### src/rtl/mldsa_pkg.sv
// Shared ML-DSA constants: parameter-set encoding, matrix dimensions and seed layout.
package mldsa_pkg;

  localparam int unsigned SEED_BITS   = 256;
  // Byte positions of the column and row indices appended to rho
  localparam int unsigned SEED_BYTE_L = 32;
  localparam int unsigned SEED_BYTE_K = 33;

  typedef enum logic [1:0] {
    MLDSA_44 = 2'd0,
    MLDSA_65 = 2'd1,
    MLDSA_87 = 2'd2
  } mldsa_mode_e;

  // Row count K of the public matrix; 0 flags an illegal mode.
  function automatic logic [3:0] k_of(input logic [1:0] mode);
    case (mode)
      MLDSA_44: k_of = 4'd4;
      MLDSA_65: k_of = 4'd6;
      MLDSA_87: k_of = 4'd8;
      default:  k_of = 4'd0;
    endcase
  endfunction

  // Column count L of the public matrix; 0 flags an illegal mode.
  function automatic logic [3:0] l_of(input logic [1:0] mode);
    case (mode)
      MLDSA_44: l_of = 4'd4;
      MLDSA_65: l_of = 4'd5;
      MLDSA_87: l_of = 4'd7;
      default:  l_of = 4'd0;
    endcase
  endfunction

endpackage

### src/rtl/expand_a_seq.sv
// Walks the (k, l) indices of the ML-DSA public matrix A, issuing one RejNTTPoly
// run per polynomial with the seed rho || l || k, for a run-time selected parameter set.
module expand_a_seq #(
  parameter int unsigned SEED_BITS = mldsa_pkg::SEED_BITS,
  parameter int unsigned K_MAX     = 8,
  parameter int unsigned L_MAX     = 7,
  parameter int unsigned IDX_W     = 4,
  parameter int unsigned PIDX_W    = $clog2(K_MAX * L_MAX)
) (
  input  logic                   clk,
  input  logic                   rst_n,
  input  logic                   start,
  input  logic [1:0]             mode,
  input  logic                   row_only,
  input  logic [IDX_W-1:0]       row_sel,
  input  logic [SEED_BITS-1:0]   rho,
  input  logic                   abort,
  output logic                   busy,
  output logic                   done,
  output logic                   err,
  output logic [IDX_W-1:0]       k,
  output logic [IDX_W-1:0]       l,
  output logic [PIDX_W-1:0]      poly_idx,
  output logic                   samp_start,
  output logic [SEED_BITS+15:0]  samp_rho,
  output logic                   samp_abort,
  input  logic                   samp_done
);
  import mldsa_pkg::*;

  typedef enum logic [1:0] {StIdle, StIssue, StWait, StFin} state_e;

  state_e               state_q, state_d;
  logic [IDX_W-1:0]     k_q, k_d, l_q, l_d;
  logic [PIDX_W-1:0]    pidx_q, pidx_d;
  logic [SEED_BITS+15:0] seed_q, seed_d;
  logic [IDX_W-1:0]     ll_q, last_k_q;
  logic                 err_q, err_d;
  logic                 samp_abort_q, samp_abort_d;
  logic                 cfg_load;

  logic [IDX_W-1:0]     k_sel, l_sel;
  logic                 illegal_cfg;
  logic                 last_pair;
  logic [SEED_BITS-1:0] rho_src;

  assign k_sel       = IDX_W'(k_of(mode));
  assign l_sel       = IDX_W'(l_of(mode));
  assign illegal_cfg = (mode == 2'd3) || (row_only && (row_sel >= k_sel));
  assign last_pair   = (k_q == last_k_q) && (l_q == ll_q - IDX_W'(1));

  always_comb begin
    state_d      = state_q;
    k_d          = k_q;
    l_d          = l_q;
    pidx_d       = pidx_q;
    err_d        = 1'b0;
    samp_abort_d = 1'b0;
    cfg_load     = 1'b0;

    case (state_q)
      StIdle: begin
        if (start) begin
          if (illegal_cfg) begin
            err_d = 1'b1;
          end else begin
            cfg_load = 1'b1;
            k_d      = row_only ? row_sel : '0;
            l_d      = '0;
            pidx_d   = row_only ? PIDX_W'(PIDX_W'(row_sel) * PIDX_W'(l_sel)) : '0;
            state_d  = StIssue;
          end
        end
      end
      StIssue: state_d = StWait;
      StWait: begin
        if (samp_done) begin
          if (last_pair) begin
            state_d = StFin;
          end else begin
            // Row-major order, so the linear index always advances by one
            if (l_q == ll_q - IDX_W'(1)) begin
              l_d = '0;
              k_d = k_q + IDX_W'(1);
            end else begin
              l_d = l_q + IDX_W'(1);
            end
            pidx_d  = pidx_q + PIDX_W'(1);
            state_d = StIssue;
          end
        end
      end
      StFin:   state_d = StIdle;
      default: state_d = StIdle;
    endcase

    // Abort overrides any index advance or completion in flight
    if (state_q != StIdle && abort) begin
      state_d      = StIdle;
      samp_abort_d = 1'b1;
      k_d          = k_q;
      l_d          = l_q;
      pidx_d       = pidx_q;
    end
  end

  // The low SEED_BITS of the seed register double as the latched rho
  always_comb begin
    rho_src                       = cfg_load ? rho : seed_q[SEED_BITS-1:0];
    seed_d                        = '0;
    seed_d[SEED_BITS-1:0]         = rho_src;
    seed_d[SEED_BYTE_L*8 +: 8]    = 8'(l_d);
    seed_d[SEED_BYTE_K*8 +: 8]    = 8'(k_d);
  end

  always_ff @(posedge clk or negedge rst_n) begin
    if (!rst_n) begin
      state_q      <= StIdle;
      k_q          <= '0;
      l_q          <= '0;
      pidx_q       <= '0;
      seed_q       <= '0;
      ll_q         <= '0;
      last_k_q     <= '0;
      err_q        <= 1'b0;
      samp_abort_q <= 1'b0;
    end else begin
      state_q      <= state_d;
      k_q          <= k_d;
      l_q          <= l_d;
      pidx_q       <= pidx_d;
      seed_q       <= seed_d;
      err_q        <= err_d;
      samp_abort_q <= samp_abort_d;
      if (cfg_load) begin
        ll_q     <= l_sel;
        last_k_q <= row_only ? row_sel : k_sel - IDX_W'(1);
      end
    end
  end

  assign busy       = (state_q != StIdle);
  assign done       = (state_q == StFin) && !abort;
  assign samp_start = (state_q == StIssue);
  assign err        = err_q;
  assign samp_abort = samp_abort_q;
  assign k          = k_q;
  assign l          = l_q;
  assign poly_idx   = pidx_q;
  assign samp_rho   = seed_q;

endmodule

### config.mk
export PLATFORM = asap7
export DESIGN_NAME = expand_a_seq
export DESIGN_NICKNAME = d
export VERILOG_FILES = /design/src/rtl/mldsa_pkg.sv /design/src/rtl/expand_a_seq.sv
export SDC_FILE = /design/constraint.sdc
export NUM_CORES = 1
export LEC_CHECK = 0
export BUFFER_PORTS_ARGS = -buffer_cell BUFx3_ASAP7_75t_R
export CELL_PAD_IN_SITES_DETAIL_PLACEMENT = 0
export CELL_PAD_IN_SITES_GLOBAL_PLACEMENT = 2
export CORE_UTILIZATION = 35
export CORNER = WC
export CTS_CLUSTER_SIZE = 8
export DETAILED_ROUTE_END_ITERATION = 10
export PLACE_DENSITY_LB_ADDON = 0.1
export SYNTH_ARGS = -nofsm -noshare
export SYNTH_HDL_FRONTEND = slang
export SYNTH_SLANG_ARGS = --single-unit
### constraint.sdc
# times in ps, capacitances in fF
create_clock -name clk -period 880 [get_ports clk]
set_input_delay 44 -clock clk [delete_from_list [all_inputs] [get_ports clk]]
set_output_delay 44 -clock clk [all_outputs]
set_load 5 [all_outputs]
### asap7_excerpts/config.mk
# Some lines of asap7/config.mk
# A value set with ?= is a default, which the design's own settings replace.
export DONT_USE_CELLS          = *x1p*_ASAP7* *xp*_ASAP7*
export DONT_USE_CELLS          += SDF* ICG*
export MIN_ROUTING_LAYER       ?= M2
export MIN_CLK_ROUTING_LAYER   ?= M4
export MAX_ROUTING_LAYER       ?= M7
### asap7_excerpts/tech.lef
# Some lines of asap7/lef/asap7_tech_1x_201209.lef
LAYER M1
  TYPE ROUTING ;
  DIRECTION VERTICAL ;
  PITCH 0.036 ;
  WIDTH 0.018 ;
END M1
LAYER M2
  TYPE ROUTING ;
  DIRECTION HORIZONTAL ;
  WIDTH 0.018 ;
  PITCH 0.045 0.036 ;
END M2
LAYER M3
  TYPE ROUTING ;
  DIRECTION VERTICAL ;
  PITCH 0.036 ;
  WIDTH 0.018 ;
END M3
LAYER M4
  TYPE ROUTING ;
  DIRECTION HORIZONTAL ;
  PITCH 0.048 ;
  WIDTH 0.024 ;
END M4
LAYER M5
  TYPE ROUTING ;
  DIRECTION VERTICAL ;
  PITCH 0.048 ;
  WIDTH 0.024 ;
END M5
LAYER M6
  TYPE ROUTING ;
  DIRECTION HORIZONTAL ;
  PITCH 0.064 ;
  WIDTH 0.032 ;
END M6
LAYER M7
  TYPE ROUTING ;
  DIRECTION VERTICAL ;
  PITCH 0.064 ;
  WIDTH 0.032 ;
  TYPE ROUTING ;
  DIRECTION VERTICAL ;
END M7
# Some lines of asap7/lef/asap7sc7p5t_28_R_1x_220121a.lef
SITE asap7sc7p5t
  CLASS CORE ;
  SIZE 0.054 BY 0.270 ;
END asap7sc7p5t
### asap7_excerpts/setRC.tcl
# Some lines of asap7/setRC.tcl
# Resistance in kohm and capacitance in fF, per um of wire. Final timing uses extracted values instead.
set_layer_rc -layer M2 -resistance 4.62311E-02 -capacitance 1.84542E-01
set_layer_rc -layer M3 -resistance 3.63251E-02 -capacitance 1.53955E-01
set_layer_rc -layer M4 -resistance 2.03083E-02 -capacitance 1.89434E-01
set_layer_rc -layer M5 -resistance 1.93005E-02 -capacitance 1.71593E-01
set_layer_rc -layer M6 -resistance 1.18619E-02 -capacitance 1.76146E-01
set_layer_rc -layer M7 -resistance 1.25311E-02 -capacitance 1.47030E-01
set_wire_rc -signal -resistance 3.23151E-02 -capacitance 1.73323E-01
set_wire_rc -clock -resistance 5.13971E-02 -capacitance 1.44549E-01
### asap7_excerpts/cells.lib
/* An excerpt, not the whole library; the values are those that the flow read. Cells: for some kinds
   of gate, the type with the most instances after synthesis (run 1). Some cells of the worst setup
   path after layout (run 1) are included. Some of that path's arcs have their delay table, with
   only the index points near the path's slews and loads. Where several tables fit an arc's edges,
   the slowest sets its delay; tables that set no delay on this path are left out. The other tables
   are samples, cut to their first index points. Units and nominal conditions, the same in each
   file, are given once. Other cells, attributes and tables are omitted. */
/* asap7/lib/NLDM/asap7sc7p5t_AO_RVT_SS_nldm_211120.lib.gz */
library (asap7sc7p5t_AO_RVT_SS_nldm_211120) {
  delay_model : table_lookup;
  capacitive_load_unit (1,ff);
  leakage_power_unit : "1pW";
  time_unit : "1ps";
  voltage_unit : "1V";
  nom_temperature : 100;
  nom_voltage : 0.63;
  operating_conditions (PVT_0P63V_100C) {
    process : 1;
    temperature : 100;
    voltage : 0.63;
  }
  lu_table_template (delay_template_7x7_x1) {
    variable_1 : input_net_transition;
    variable_2 : total_output_net_capacitance;
  }
  cell (AO21x2_ASAP7_75t_R) {
    area : 0.10206;
    leakage_power () {
      value : 2239.41;
    }
    pin (Y) {
      direction : output;
      function : "(A1 * A2) + (B)";
      timing () {
        related_pin : "B";
        timing_sense : positive_unate;
        timing_type : combinational;
        when : "(!A1 * A2)";
        cell_rise (delay_template_7x7_x1) {
          index_1 ("5, 10, 20");
          index_2 ("1.44, 2.88, 5.76");
          values ( \
            "22.1918, 27.3728, 36.9322", \
            "24.0494, 29.1886, 38.7344", \
            "27.6767, 32.8423, 42.4477" \
          );
        }
      }
    }
    pin (A1) {
      direction : input;
      capacitance : 0.514953;
      rise_capacitance : 0.514953;
      fall_capacitance : 0.508024;
    }
    pin (A2) {
      direction : input;
      capacitance : 0.529686;
      rise_capacitance : 0.529686;
      fall_capacitance : 0.529582;
    }
    pin (B) {
      direction : input;
      capacitance : 0.530288;
      rise_capacitance : 0.526534;
      fall_capacitance : 0.530288;
    }
  }
  cell (AO221x2_ASAP7_75t_R) {
    area : 0.16038;
    pin (Y) {
      direction : output;
      function : "(A1 * A2) + (B1 * B2) + (C)";
      timing () {
        related_pin : "C";
        timing_sense : positive_unate;
        timing_type : combinational;
        when : "(A1 * !A2 * !B1 * !B2)";
        cell_rise (delay_template_7x7_x1) {
          index_1 ("20, 40, 80");
          index_2 ("2.88, 5.76, 11.52");
          values ( \
            "40.0938, 49.9797, 68.7736", \
            "47.607, 57.4805, 76.2817", \
            "60.0538, 70.0328, 88.854" \
          );
        }
      }
    }
    pin (A1) {
      direction : input;
      capacitance : 0.436488;
      rise_capacitance : 0.432313;
      fall_capacitance : 0.436488;
    }
    pin (A2) {
      direction : input;
      capacitance : 0.404571;
      rise_capacitance : 0.403879;
      fall_capacitance : 0.404571;
    }
    pin (B1) {
      direction : input;
      capacitance : 0.483565;
      rise_capacitance : 0.483267;
      fall_capacitance : 0.483565;
    }
    pin (B2) {
      direction : input;
      capacitance : 0.450588;
      rise_capacitance : 0.450588;
      fall_capacitance : 0.446798;
    }
    pin (C) {
      direction : input;
      capacitance : 0.447812;
      rise_capacitance : 0.443898;
      fall_capacitance : 0.447812;
    }
  }
}
/* asap7/lib/NLDM/asap7sc7p5t_INVBUF_RVT_SS_nldm_220122.lib.gz */
library (asap7sc7p5t_INVBUF_RVT_SS_nldm_211120) {
  lu_table_template (delay_template_7x7_x1) {
    variable_1 : input_net_transition;
    variable_2 : total_output_net_capacitance;
  }
  cell (BUFx2_ASAP7_75t_R) {
    area : 0.0729;
    leakage_power () {
      value : 1885.9;
    }
    pin (Y) {
      direction : output;
      function : "A";
    }
    pin (A) {
      direction : input;
      capacitance : 0.5065;
      rise_capacitance : 0.5065;
      fall_capacitance : 0.506375;
    }
  }
  cell (BUFx6f_ASAP7_75t_R) {
    area : 0.1458;
    pin (Y) {
      direction : output;
      function : "A";
      timing () {
        related_pin : "A";
        timing_sense : positive_unate;
        timing_type : combinational;
        cell_rise (delay_template_7x7_x1) {
          index_1 ("20, 40, 80");
          index_2 ("11.52, 23.04, 46.08");
          values ( \
            "36.5101, 49.2132, 74.2049", \
            "43.1712, 55.8653, 80.8319", \
            "52.7456, 65.4894, 90.5078" \
          );
        }
      }
    }
    pin (A) {
      direction : input;
      capacitance : 1.11924;
      rise_capacitance : 1.11924;
      fall_capacitance : 1.11802;
    }
  }
  cell (INVx1_ASAP7_75t_R) {
    area : 0.04374;
    leakage_power () {
      value : 707.158;
    }
    pin (Y) {
      direction : output;
      function : "!A";
    }
    pin (A) {
      direction : input;
      capacitance : 0.578766;
      rise_capacitance : 0.578766;
      fall_capacitance : 0.578112;
    }
  }
}
/* asap7/lib/NLDM/asap7sc7p5t_SEQ_RVT_SS_nldm_220123.lib */
library (asap7sc7p5t_SEQ_RVT_SS_nldm_220123) {
  lu_table_template (delay_template_7x7) {
    variable_1 : input_net_transition;
    variable_2 : total_output_net_capacitance;
  }
  power_lut_template (passive_power_template_7x1) {
    variable_1 : input_transition_time;
  }
  cell (DFFASRHQNx1_ASAP7_75t_R) {
    area : 0.37908;
    leakage_power () {
      value : 4004.39;
    }
    pin (QN) {
      direction : output;
      function : "IQN";
      timing () {
        related_pin : "CLK";
        timing_sense : non_unate;
        timing_type : rising_edge;
        cell_fall (delay_template_7x7) {
          index_1 ("5, 10, 20");
          index_2 ("5.76, 11.52");
          values ( \
            "124.444, 157.11", \
            "126.286, 158.988", \
            "129.978, 162.66" \
          );
        }
      }
    }
    pin (CLK) {
      direction : input;
      capacitance : 0.433982;
      rise_capacitance : 0.433982;
      fall_capacitance : 0.433396;
      internal_power () {
        when : "(!D * !RESETN * !SETN * !QN)";
        rise_power (passive_power_template_7x1) {
          index_1 ("5, 10, 20");
          values ( \
            "0.212268, 0.210696, 0.208206" \
          );
        }
      }
    }
    pin (D) {
      direction : input;
      capacitance : 0.527811;
      rise_capacitance : 0.527811;
      fall_capacitance : 0.521693;
    }
    pin (RESETN) {
      direction : input;
      capacitance : 0.704025;
      rise_capacitance : 0.704025;
      fall_capacitance : 0.701066;
    }
    pin (SETN) {
      direction : input;
      capacitance : 1.02641;
      rise_capacitance : 1.02641;
      fall_capacitance : 1.0259;
    }
    ff (IQN,IQNN) {
      clear : "!SETN";
      clocked_on : "CLK";
      next_state : "!D";
      preset : "!RESETN";
    }
  }
}
/* asap7/lib/NLDM/asap7sc7p5t_SIMPLE_RVT_SS_nldm_211120.lib.gz */
library (asap7sc7p5t_SIMPLE_RVT_SS_nldm_211120) {
  lu_table_template (delay_template_7x7_x1) {
    variable_1 : input_net_transition;
    variable_2 : total_output_net_capacitance;
  }
  cell (AND2x2_ASAP7_75t_R) {
    area : 0.08748;
    leakage_power () {
      value : 2258.46;
    }
    pin (Y) {
      direction : output;
      function : "(A * B)";
      timing () {
        related_pin : "B";
        timing_sense : positive_unate;
        timing_type : combinational;
        cell_rise (delay_template_7x7_x1) {
          index_1 ("80, 160");
          index_2 ("1.44, 2.88");
          values ( \
            "48.3686, 54.1786", \
            "61.0362, 67.081" \
          );
        }
      }
    }
    pin (A) {
      direction : input;
      capacitance : 0.447496;
      rise_capacitance : 0.447496;
      fall_capacitance : 0.437154;
    }
    pin (B) {
      direction : input;
      capacitance : 0.490388;
      rise_capacitance : 0.489888;
      fall_capacitance : 0.490388;
    }
  }
  cell (AND3x1_ASAP7_75t_R) {
    area : 0.08748;
    pin (Y) {
      direction : output;
      function : "(A * B * C)";
      timing () {
        related_pin : "C";
        timing_sense : positive_unate;
        timing_type : combinational;
        cell_rise (delay_template_7x7_x1) {
          index_1 ("40, 80, 160");
          index_2 ("2.88, 5.76, 11.52");
          values ( \
            "57.3482, 76.3289, 113.352", \
            "63.8947, 83.0765, 120.132", \
            "73.7099, 93.0475, 130.483" \
          );
        }
      }
    }
    pin (A) {
      direction : input;
      capacitance : 0.548668;
      rise_capacitance : 0.547046;
      fall_capacitance : 0.548668;
    }
    pin (B) {
      direction : input;
      capacitance : 0.511133;
      rise_capacitance : 0.511133;
      fall_capacitance : 0.501984;
    }
    pin (C) {
      direction : input;
      capacitance : 0.510343;
      rise_capacitance : 0.510343;
      fall_capacitance : 0.499426;
    }
  }
  cell (NAND2x1_ASAP7_75t_R) {
    area : 0.08748;
    pin (Y) {
      direction : output;
      function : "(!A) + (!B)";
      timing () {
        related_pin : "B";
        timing_sense : negative_unate;
        timing_type : combinational;
        cell_rise (delay_template_7x7_x1) {
          index_1 ("40, 80, 160, 320");
          index_2 ("0.72, 1.44, 2.88, 5.76");
          values ( \
            "23.1055, 29.3877, 39.2225, 57.8283", \
            "30.7731, 39.3122, 52.6255, 72.7843", \
            "41.2719, 53.0757, 71.5333, 99.1841", \
            "56.4957, 71.9807, 96.7436, 134.789" \
          );
        }
      }
    }
    pin (A) {
      direction : input;
      capacitance : 0.924899;
      rise_capacitance : 0.924899;
      fall_capacitance : 0.89242;
    }
    pin (B) {
      direction : input;
      capacitance : 0.924444;
      rise_capacitance : 0.924352;
      fall_capacitance : 0.924444;
    }
  }
}
Yosys cells after proc, flatten, opt, wreduce, memory -nomap -nowiden:

Index checks and enable logic that the tools add are counted.

* register bits after elaboration: 290
* input port bits: 268
* output and inout bits: 291
* logic and storage cells: 82

* add/subtract/negate cells: 5
* multipliers: 1
* $lt $le $gt $ge: 1
* eq/ne operators: 15
* multiplexer cells: 37
* bitwise logic cells: 1
* reductions and logical operators: 12

Operator list (number)
* $mux 4: 14
* $mux 6: 5
* $pmux 4 s2: 2
* $pmux 4 s3: 1
* $pmux 6 s2: 1
* $mux 2: 5
* $ne 3x3->1 const B: 3
* $pmux 3 s3: 1
* $add 4x1->4 const B: 2
* $eq 2x2->1 const B: 4
* $eq 4x4->1: 2
* $ne 2x2->1 const B: 4
* $pmux 2 s4: 1
* $sub 4x1->4 const B: 2
* $mux 1: 7
* $add 6x1->6 const B: 1
* $mul 4x4->6: 1
* $reduce_and 6->1: 1
* $eq 2x1->1 const B: 2
* $ge 4x4->1: 1
* $logic_and 1x1->1: 4
* $logic_not 2->1: 2
* $reduce_bool 2->1: 2
* $reduce_and 3->1: 1
* other kinds (3): 3

Longest topological paths before layout:

Gate-level depths: netlist (run 1).

* word-level depth: 9
* gate-level depth with buffers: 10
* depth with buffers taken out: 6

Worst setup path after synthesis (run 1):

Ideal clock, no wire load.

* kind: register -> register
* start point: register state_q[1]
* end point: register pidx_q[2], in the netlist poly_idx[2]
* setup time: 33.3 ps
* arrival: 448.7 ps
* data required time: 846.7 ps
* setup slack: 398.0 ps
* cell stages (with the launch flop): 10
* path buffers: 4
* clock period less this slack: 482.0 ps
* cells stage by stage: DFFASRHQNx1 -> BUFx3 -> NAND2x1 -> AO221x2 -> AND3x1 -> BUFx6f -> BUFx12f -> AO21x1 -> AO32x1 -> BUFx2

* word-level cells in the longest chain between the ends: 4
* elaborated cells between the ends (all ways): 12
* classes of those cells: 5 x eq/ne; 1 x mux; 1 x bitwise; 5 x reduce/logical

Ends and longest elaborated chain
* start: declaration: RTL line expand_a_seq.sv:33 `state_e state_q, state_d;`
* start signal: assignment: RTL line expand_a_seq.sv:118 `state_q <= StIdle;`
* start signal: assignment: RTL line expand_a_seq.sv:128 `state_q <= state_d;`
* $reduce_bool 2->1
* net busy: RTL line expand_a_seq.sv:18 `output logic busy,`
* $logic_and 1x1->1: RTL line expand_a_seq.sv:98 `if (state_q != StIdle && abort) begin`
* $not 1->1 (no line)
* $reduce_and 6->1 (no line)
* end signal: assignment: RTL line expand_a_seq.sv:131 `pidx_q <= pidx_d;`
* end: declaration: RTL line expand_a_seq.sv:35 `logic [PIDX_W-1:0] pidx_q, pidx_d;`

The timed path passes the listed nets, and every way through them passes these cells.
A chain may end at the register's enable or synchronous reset.

Final worst setup path (run 1):

* start point: register state_q[0]
* end point: register seed_q[237], in the netlist samp_rho[237]

* word-level cells in the longest chain between the ends: 2

Ends and longest elaborated chain
* $logic_not 2->1: RTL line expand_a_seq.sv:61 `case (state_q)`
* $mux 1: RTL line expand_a_seq.sv:61
* end signal: assignment: RTL line expand_a_seq.sv:122 `seed_q <= '0;`
* end signal: assignment: RTL line expand_a_seq.sv:132 `seed_q <= seed_d;`
* end: declaration: RTL line expand_a_seq.sv:36 `logic [SEED_BITS+15:0] seed_q, seed_d;`

Every way passes these cells.

Use of the excerpt's cells after synthesis (run 1):

Instances and area
* INVx1: number 289, area of all instances 12.641 µm²
* DFFASRHQNx1: number 281, area of all instances 106.521 µm²
* AND2x2: number 263, area of all instances 23.007 µm²
* AO21x2: number 210, area of all instances 21.433 µm²
* BUFx2: number 61, area of all instances 4.447 µm²
* AND3x1: number 22, area of all instances 1.925 µm²
* NAND2x1: number 10, area of all instances 0.875 µm²
* BUFx6f: number 2, area of all instances 0.292 µm²
* AO221x2: number 1, area of all instances 0.160 µm²
* types not in the excerpt (34): number 224, area of all instances 23.809 µm²
* total: number 1363, area of all instances 195.110 µm²

Worst setup path after layout (run 1), arc by arc:

Extracted parasitics: loads include the wires, and delays are computed at the effective capacitance, not at the whole load.

* kind: register -> register
* launch clock arrival: 129.7 ps

Arc by arc
* DFFASRHQNx1: pins CLK to QN, edges rise to fall, wire delay to the input 0.0 ps, input slew 15.0 ps, fanout 13, load 9.28 fF, cell delay 147.4 ps, output arrival 277.1 ps
* NAND2x1: pins B to Y, edges fall to rise, wire delay to the input 1.7 ps, input slew 126.2 ps, fanout 4, load 2.58 fF, cell delay 60.1 ps, output arrival 338.9 ps
* AO221x2: pins C to Y, edges rise to rise, wire delay to the input 0.1 ps, input slew 70.6 ps, fanout 6, load 4.01 fF, cell delay 60.8 ps, output arrival 399.8 ps
* AND3x1: pins C to Y, edges rise to rise, wire delay to the input 0.5 ps, input slew 42.5 ps, fanout 5, load 4.52 fF, cell delay 68.3 ps, output arrival 468.5 ps
* BUFx6f: pins A to Y, edges rise to rise, wire delay to the input 0.5 ps, input slew 76.8 ps, fanout 41, load 31.00 fF, cell delay 61.4 ps, output arrival 530.4 ps
* BUFx24: pins A to Y, edges rise to rise, wire delay to the input 19.4 ps, input slew 107.1 ps, fanout 64, load 44.07 fF, cell delay 65.0 ps, output arrival 614.8 ps
* AND2x2: pins B to Y, edges rise to rise, wire delay to the input 39.8 ps, input slew 132.2 ps, fanout 1, load 0.62 fF, cell delay 53.2 ps, output arrival 707.8 ps
* AO21x2: pins B to Y, edges rise to rise, wire delay to the input 0.0 ps, input slew 17.4 ps, fanout 1, load 0.84 fF, cell delay 24.6 ps, output arrival 732.5 ps

* arrival: 732.6 ps
* data required time: 970.4 ps
* setup slack: 237.8 ps

==> out/results.ini, run 1 <==
[place]
hpwl_um = 4280
gp_congestion = 0.595
io_buffers = 550

[synth]
yosys_warnings = 1
synth_fa_ha_area_share_pct = 0.0673
ys_seq_elements = 281
synthArstFlopShare_pct = 100
synth_comb_area_leader = compound AO/OA/AOI/OAI gates
yosysUniqueCellTypes = 43
synth-main-ff-cell = DFFASRHQNx1
synthSimpleGateAreaFrac_pct = 16.1
synth_xor_area_share_pct = 0.822
synth-compound-area-share_pct = 17.8
syn_inst = 1363
avgSynthCellArea_um2 = 0.143
ys_seq_area_share_pct = 54.6
synth_area_um2 = 195

[timing]
setup_viol = 0
setup-tns-final_ps = 0
drv_slew = 0
hold_viol_final = 0
clock-skew-final_ps = 10.6
max_slew_margin_pct = 10.2
fin_crit_sh_pct = 73.0
clock.fmax_mhz = 1560
worst_pin_slew_ps = 287
period_needed_ps = 642
rsz0062_at_grt = false

[cells_and_area]
final_nets = 2951
post-route-util_pct = 55.4
diodes = 0
area_growth_syn_to_layout_pct = 57.0
mostFrequentLayoutCells = 550 x BUFx3, 524 x BUFx2, 289 x INVx1, 281 x DFFASRHQNx1, 281 x TIEHIx1
final_common_cell = BUFx3
drive_gt1_share_pct = 61.6

[drt]
num_vias = 17435
drtIter0Drc = 304
wl_m2_um = 2080
ant_nets = 0
wl_m4_um = 829
wl_m3_um = 2750
routedWlPerCell_um = 2.13
totalWireLength_um = 6090
via_per_inst = 6.10
drc = 0
dr.pass1.iters = 3

[clocking]
cts_buffers = 41
clkSinkCount = 281
cts-htree-levels = 2
cts_tree = done
clkLatencyLatePin_ps = 130
clockBufferDepth = 3
cts-root-buf = BUFx8
cts_setup_buffers = 0
path_clk_slew_ps = 15

[setup_path]
path_cells = NAND2x1 > AO221x2 > AND3x1 > BUFx6f > BUFx24 > AND2x2 > AO21x2
path_depth = 7
crit_path_max_fanout = 64
crit_required_ps = 970
arrival_ps = 733
ff2ff_setup_slack_ps = 238
r2r_cells = 7
crit_end = samp_rho[237]$_DFFE_PN0P_
cp_top_family = simple AND/OR/NAND/NOR gates
critPathSlowestCell = DFFASRHQNx1
start_kind = flip-flop
critPathLaunch = state_q[0]$_DFFE_PN0P_
critPathKind = flip-flop to flip-flop
rr_endpoint = samp_rho[237]$_DFFE_PN0P_
crit_path_end_kind = flip-flop
timing.rr.start = state_q[0]$_DFFE_PN0P_
worst-path-buf-inv = 2
slowest_delay_ps = 147

[global_routing]
overflow = 0
grt_pass1_wl_um = 8900
grt_max_degree = 105
grt_util_all_layers_pct = 10.9
grt_pass1_vias = 15976

[pwr]
p_leak_nw = 3500
combPwrFrac_pct = 55.7
clkPwrFrac_pct = 17.9
power.switching_uw = 812
worst_ir_drop_vdd_mv = 3.14
p_seq_share_pct = 26.3
p_per_area_nw_per_um2 = 6840
swShare_pct = 38.7
internal_power_mw = 1.28

[status]
status = completed

[hold_path]
hold_path.class = primary input to flip-flop
hold_depth = 3

[floorplanning]
rows = 87
die_h_um = 25.6
die_w_um = 25.6
die-area_um2 = 656
core_um2 = 553
start_util_pct = 35.3
ios = 559

[job]
timing.max_cap.violations = 0

## synthesized netlist by cell type (3+ instances only)
master	number	share of area, %
INVx1	289	6.5
DFFASRHQNx1	281	55
AND2x2	263	12
AO21x2	210	11
AO21x1	67	3.0
BUFx2	61	2.3
BUFx3	26	1.2
AND3x1	22	0.99
OR3x1	21	0.94
OA21x2	14	0.73
AO32x1	11	0.66
NAND2x1	10	0.45
AND4x1	9	0.47
OA211x2	9	0.54
OR4x1	8	0.42
XOR2x2	7	0.58
AOI21x1	6	0.36
OR2x2	6	0.27
NOR2x1	4	0.18
AO211x2	3	0.36
BUFx12f	3	0.40
XNOR2x2	3	0.25
## layer usage
layer	global-route usage, %	up-vias	part of all wire (%)
M5	4.21	2	6.9
M3	21.0	1177	45
M2	22.9	9332	34
M4	5.69	386	14
M1	-	6538	-
M7	0	-	0
M6	0	0	0
## flip-flops by register name (all words and copies together), names as in the netlist, 2 cells and up
register  count
last_k_q      4
l             3
samp_rho    258
ll_q          3
poly_idx      6
k             3
state_q       2
## logic make-up (layout without fill, tap and decap cells)
| logic type | after synthesis | after routing |
|---|---|---|
| DFF | 281 | 281 |
| AOI/OAI and AO/OA | 334 | 334 |
| adders and majority gates | 1 | 1 |
| and+or+nand+nor | 351 | 351 |
| other | 2 | 289 |
| buffers and inverters | 384 | 1420 |
| xor gates and xnor gates | 10 | 10 |
## stage by stage
stage          hold slack (ps)  worst slack (ps)  instances  area [µm²]  power, mW
2_1_floorplan             15.8               398       1650         208       1.39
3_3_place_gp              65.3               281       2291         254       1.69
3_5_place_dp              65.9               278       2291         254       1.69
4_1_cts                  -33.4               272       2805         302       2.10
5_1_grt                 -0.407               228       2860         306       2.17
6_report                  5.62               238       2860         306       2.10
## worst min-delay path by stage
stage | start | slack, ps | end
global placement | rst_n | 65 | samp_rho[217]$_DFFE_PN0P_
finish | row_sel[1] | 6 | k[1]$_DFFE_PN0P_
global route | samp_done | -0.4 | state_q[0]$_DFFE_PN0P_
detailed placement | rst_n | 66 | samp_rho[217]$_DFFE_PN0P_
CTS | rho[221] | -33 | samp_rho[221]$_DFFE_PN0P_
floorplan | rst_n | 16 | err$_DFF_PN0_
## layout make-up
class | count | area [µm²]
Fill cell | 3086 | 247
Timing Repair Buffer | 1084 | 88.2
Inverter | 290 | 12.7
Tie cell | 289 | 12.6
Multi-Input combinational cell | 696 | 67.8
Clock buffer | 44 | 13.1
Tap cell | 174 | 5.07
Clock inverter | 2 | 0.248
Sequential cell | 281 | 107
## power by group through the flow
| stage | logic [mW] | registers (mW) | clock network, mW |
|---|---|---|---|
| after global routing | 1.22 | 0.559 | 0.393 |
| after CTS | 1.17 | 0.553 | 0.381 |
| after global placement | 1.13 | 0.556 | 0 |
| after detailed placement | 1.13 | 0.557 | 0 |
| after floorplan | 0.844 | 0.549 | 0 |
| final | 1.17 | 0.552 | 0.376 |
## timing repair
action	4_1_cts	5_1_grt
endpoints found under the setup margin	0	0
hold buffers	468	54
endpoints found under the hold margin	341	31
## tightest hold or removal path, cell delays in order
cell	delay, ps
BUFx3	41
AO221x1	45
OA21x2	24
No activity file was read; power rests on OpenSTA's default activity.
==> run 2: changes to the inputs <==
- CORE_UTILIZATION: 35 -> 32
- clock period: 880 -> 665 ps (I/O delays scaled with it)
==> run 2 against run 1 <==
Effect of this change: count of clock-buffer cells in the layout is 1 lower; critical endpoint is now samp_rho[132]$_DFFE_PN0P_; sequential share of layout area shrank 0.30 points; flip-flop and latch count unchanged.
==> out/results.ini, run 2 (synthesized netlist as in run 1, its figures left out) <==
[setup_path]
crit_path_end_kind = flip-flop
r2r_cells = 8
rr_endpoint = samp_rho[132]$_DFFE_PN0P_
ff2ff_setup_slack_ps = 71
start_kind = flip-flop
timing.rr.start = state_q[1]$_DFFE_PN0P_
arrival_ps = 685
crit_required_ps = 756
critPathKind = flip-flop to flip-flop
crit_path_max_fanout = 42

[clocking]
cts-root-buf = BUFx8
clkSinkCount = 281
cts-htree-levels = 2
holdBufCountCts = 472
cts_setup_buffers = 0
clkLatencyLatePin_ps = 130
cts_tree = done
cts_buffers = 41
path_clk_slew_ps = 15
clockBufferDepth = 3

[floorplanning]
rows = 91
die-area_um2 = 712
core_um2 = 605
die_w_um = 26.7
start_util_pct = 32.2
ios = 559
die_h_um = 26.7

[drt]
dr.pass1.iters = 4
totalWireLength_um = 6280
routedWlPerCell_um = 2.17
via_per_inst = 6.05
drc = 0
drtIter0Drc = 343
ant_nets = 0
num_vias = 17541

[cells_and_area]
final-seq-area_um2 = 107
mostFrequentLayoutCells = 553 x BUFx2, 553 x BUFx3, 289 x INVx1, 281 x DFFASRHQNx1, 281 x TIEHIx1
largest_reg_flops = 258
final_cells = 2900
post-route-util_pct = 51.1
area_growth_syn_to_layout_pct = 58.3
drive_gt1_share_pct = 62.1
fill_cells = 3283
multi_input_area_um2 = 67.8
diodes = 0
final_nets = 2984

[global_routing]
grt_pass1_vias = 16639
grt_pass1_wl_um = 9190
grt_max_degree = 80
grt_util_all_layers_pct = 10.3
overflow = 0

[place]
placed_cells = 2309
io_buffers = 550
pre_cts_slack_ps = 82.9
hpwl_um = 4510
gp_congestion = 0.576

[timing]
hold_viol_final = 0
max_slew_margin_pct = 24.3
rsz0062_at_grt = false
setup_viol = 0
worst_pin_slew_ps = 242
clock.fmax_mhz = 1680
drv_slew = 0
setup-tns-final_ps = 0
clock-skew-final_ps = 9.98
period_needed_ps = 594
layout_setup_ws_ps = 71.3
fin_crit_sh_pct = 89.3

[pwr]
combPwrFrac_pct = 55.9
p_per_area_nw_per_um2 = 8950
p_leak_nw = 3530
p_seq_share_pct = 26.4
swShare_pct = 39.0
clkPwrFrac_pct = 17.7
internal_power_mw = 1.68
worst_ir_drop_vdd_mv = 2.61
finalPower_mw = 2.77
power.switching_mw = 1.08

[hold_path]
hold_path.class = primary input to flip-flop
hold_depth = 5
min-delay-start = abort
hold_path_end = k[2]$_DFFE_PN0P_

[job]
timing.max_cap.violations = 0

[status]
status = completed

-- run 2: final cells by class --
cell class	count	area share, %
clock buffer	43	4.15
tap	182	1.72
tie	289	4.09
timing repair buffer	1117	29.4
inverter	290	4.11
multi-input combinational	696	21.9
sequential	281	34.5
clock inverter	2	0.156
-- run 2: power by group through the flow --
stage	Combinational (mW)	Clock (mW)	Sequential (mW)
floorplan	1.12	0	0.726
global placement	1.50	0	0.734
detailed placement	1.51	0	0.735
CTS	1.55	0.498	0.729
global route	1.61	0.515	0.738
finish	1.55	0.490	0.729
-- run 2: worst max path at each step --
stage	startpoint	depth (start not counted)	endpoint	slack, ps
CTS	state_q[1]$_DFFE_PN0P_	8	samp_rho[132]$_DFFE_PN0P_	76
global route	state_q[1]$_DFFE_PN0P_	8	samp_rho[132]$_DFFE_PN0P_	51
global placement	row_sel[3]	9	poly_idx[3]$_DFFE_PN0P_	91
floorplan	state_q[1]$_DFFE_PN0P_	9	poly_idx[2]$_DFFE_PN0P_	183
detailed placement	row_sel[3]	9	poly_idx[4]$_DFFE_PN0P_	83
finish	state_q[1]$_DFFE_PN0P_	8	samp_rho[132]$_DFFE_PN0P_	71
-- run 2: stage by stage --
stage | cell area [µm²] | hold slack (ps)
after global routing | 309 | 0.116
after floorplan | 208 | 5.00
after global placement | 255 | 52.6
final | 309 | 4.93
after detailed placement | 255 | 52.7
after CTS | 303 | -45.1
-- run 2: worst max-delay path: stages, from the launching register on --
cell,delay (ps)
DFFASRHQNx1,133
NAND2x1,59
AO221x2,62
AND3x1,46
BUFx6f,41
BUFx3,90
AND2x2,57
BUFx2,26
AO21x1,22
-- run 2: routing by layer --
metal	global-route usage (%)	wire length, µm	share of wire, %
M7	0	0	0
M6	0	0	0
M5	4.65	471	7.5
M4	4.34	728	12
M3	20.0	2890	46
M2	22.0	2190	35
==> run 3: changes to the inputs <==
- CELL_PAD_IN_SITES_DETAIL_PLACEMENT: 0 -> 1
- CELL_PAD_IN_SITES_GLOBAL_PLACEMENT: 2 -> 1
- CORE_UTILIZATION: 32 -> 40
==> run 3 against run 2 <==
Effect of this change: utilization increased by 13 points; routed wire length rose by 20%; combinational power hardly changed; global-route usage is 4.3 points higher; via count rose by 7.4%; sequential share of layout area increased by 0.25 points; sequential power is 2% higher; fmax up 1.9%; cell area decreased by 0.72%; largest power group unchanged.
==> out/results.ini, run 3 (synthesized netlist as in run 1, its figures left out) <==
[status]
status = completed

[setup_path]
crit_required_ps = 755
critPathKind = flip-flop to flip-flop
arrival_ps = 673
start_kind = flip-flop
crit_path_end_kind = flip-flop
crit_path_max_fanout = 34

[place]
pre_cts_slack_ps = 101
hpwl_um = 4510
placed_cells = 2291
io_buffers = 550
gp_congestion = 0.580

[drt]
totalWireLength_um = 7510
routedWlPerCell_um = 2.62
drtIter0Drc = 406
drc = 0
ant_nets = 0
via_per_inst = 6.58
dr.pass1.iters = 5
num_vias = 18834

[timing]
worst_pin_slew_ps = 246
setup-tns-final_ps = 0
drv_slew = 0
max_slew_margin_pct = 23.1
layout_setup_ws_ps = 82.2
hold_viol_final = 0
clock-skew-final_ps = 12.8
period_needed_ps = 583
setup_viol = 0
clock.fmax_mhz = 1720
rsz0062_at_grt = false
fin_crit_sh_pct = 87.6

[clocking]
cts-root-buf = BUFx8
cts-htree-levels = 2
holdBufCountCts = 469
cts_tree = done
clkSinkCount = 281
clkLatencyLatePin_ps = 131
clockBufferDepth = 3
path_clk_slew_ps = 16
cts_setup_buffers = 0
cts_buffers = 41

[cells_and_area]
drive_gt1_share_pct = 61.8
diodes = 0
final_common_cell = BUFx3
largest_reg_flops = 258
mostFrequentLayoutCells = 554 x BUFx3, 538 x BUFx2, 289 x INVx1, 281 x DFFASRHQNx1, 281 x TIEHIx1
area_growth_syn_to_layout_pct = 57.2
final_cells = 2864
final_nets = 2968

[floorplanning]
rows = 81
ios = 559
die_h_um = 24.1
die_w_um = 24.1
start_util_pct = 40.5
die-area_um2 = 580
core_um2 = 482

[pwr]
worst_ir_drop_vdd_mv = 6.72
p_per_area_nw_per_um2 = 9170
p_leak_nw = 3500

[global_routing]
grt_util_all_layers_pct = 14.6
grt_max_degree = 81
grt_pass1_wl_um = 10700
overflow = 0
grt_pass1_vias = 17942

[hold_path]
hold_path.class = primary input to flip-flop

[job]
timing.max_cap.violations = 0

run 3: changes by cell type in the layout (fill, tap and decap cells not counted), sizes merged:
cell and delta:
BUF -16
run 3: worst paths after layout:
check                                         from  depth (start not counted)  slack, ps                   endpoint
max in group asynchronous                    rst_n                          4        561  samp_rho[166]$_DFFE_PN0P_
min                                          abort                          5          6           k[2]$_DFFE_PN0P_
max reg2reg                 state_q[1]$_DFFE_PN0P_                          4         82   samp_rho[39]$_DFFE_PN0P_
min in group asynchronous                    rst_n                          4         11  samp_rho[238]$_DFFE_PN0P_
max                         state_q[1]$_DFFE_PN0P_                          4         82   samp_rho[39]$_DFFE_PN0P_
min reg2reg                last_k_q[0]$_DFFE_PN0P_                          1         88    last_k_q[0]$_DFFE_PN0P_
run 3: critical path: stages, from the launching register on:
cell and delay, ps:
DFFASRHQNx1 135, INVx1 88, OR3x1 100, BUFx2 134, AO21x2 68
run 3: area by class of cell:
class,instances,area [µm²]
Tie cell,289,12.6
Inverter,290,12.7
Clock inverter,2,0.481
Fill cell,3770,175
Sequential cell,281,107
Tap cell,162,4.72
Multi-Input combinational cell,696,67.8
Clock buffer,43,12.8
Timing Repair Buffer,1101,89.1
run 3: layer usage:
metal / track usage (%) / vias to the layer above / wire length, µm
M6: 0 / 0 / 0
M1: - / 6571 / -
M4: 6.37 / 423 / 1020
M7: 0 / - / 0
M3: 30.7 / 1637 / 3750
M5: 4.86 / 0 / 405
M2: 29.9 / 10203 / 2320
run 3: stage by stage:
stage / hold slack [ps] / instance area, µm² / util (%) / power (mW)
6_report: 5.53 / 307 / 63.7 / 2.81
2_1_floorplan: 5.00 / 208 / - / 1.84
5_1_grt: 0.428 / 307 / 63.7 / 2.89
3_3_place_gp: 53.5 / 255 / 52.9 / 2.22
3_5_place_dp: 52.8 / 255 / 52.9 / 2.24
4_1_cts: -43.4 / 302 / 62.8 / 2.77
run 3: where the power goes:
| part | leakage [nW] | internal, mW | switching (mW) |
|---|---|---|---|
| logic | 2560 | 0.695 | 0.882 |
| clock network | 285 | 0.320 | 0.172 |
| registers | 648 | 0.668 | 0.0708 |
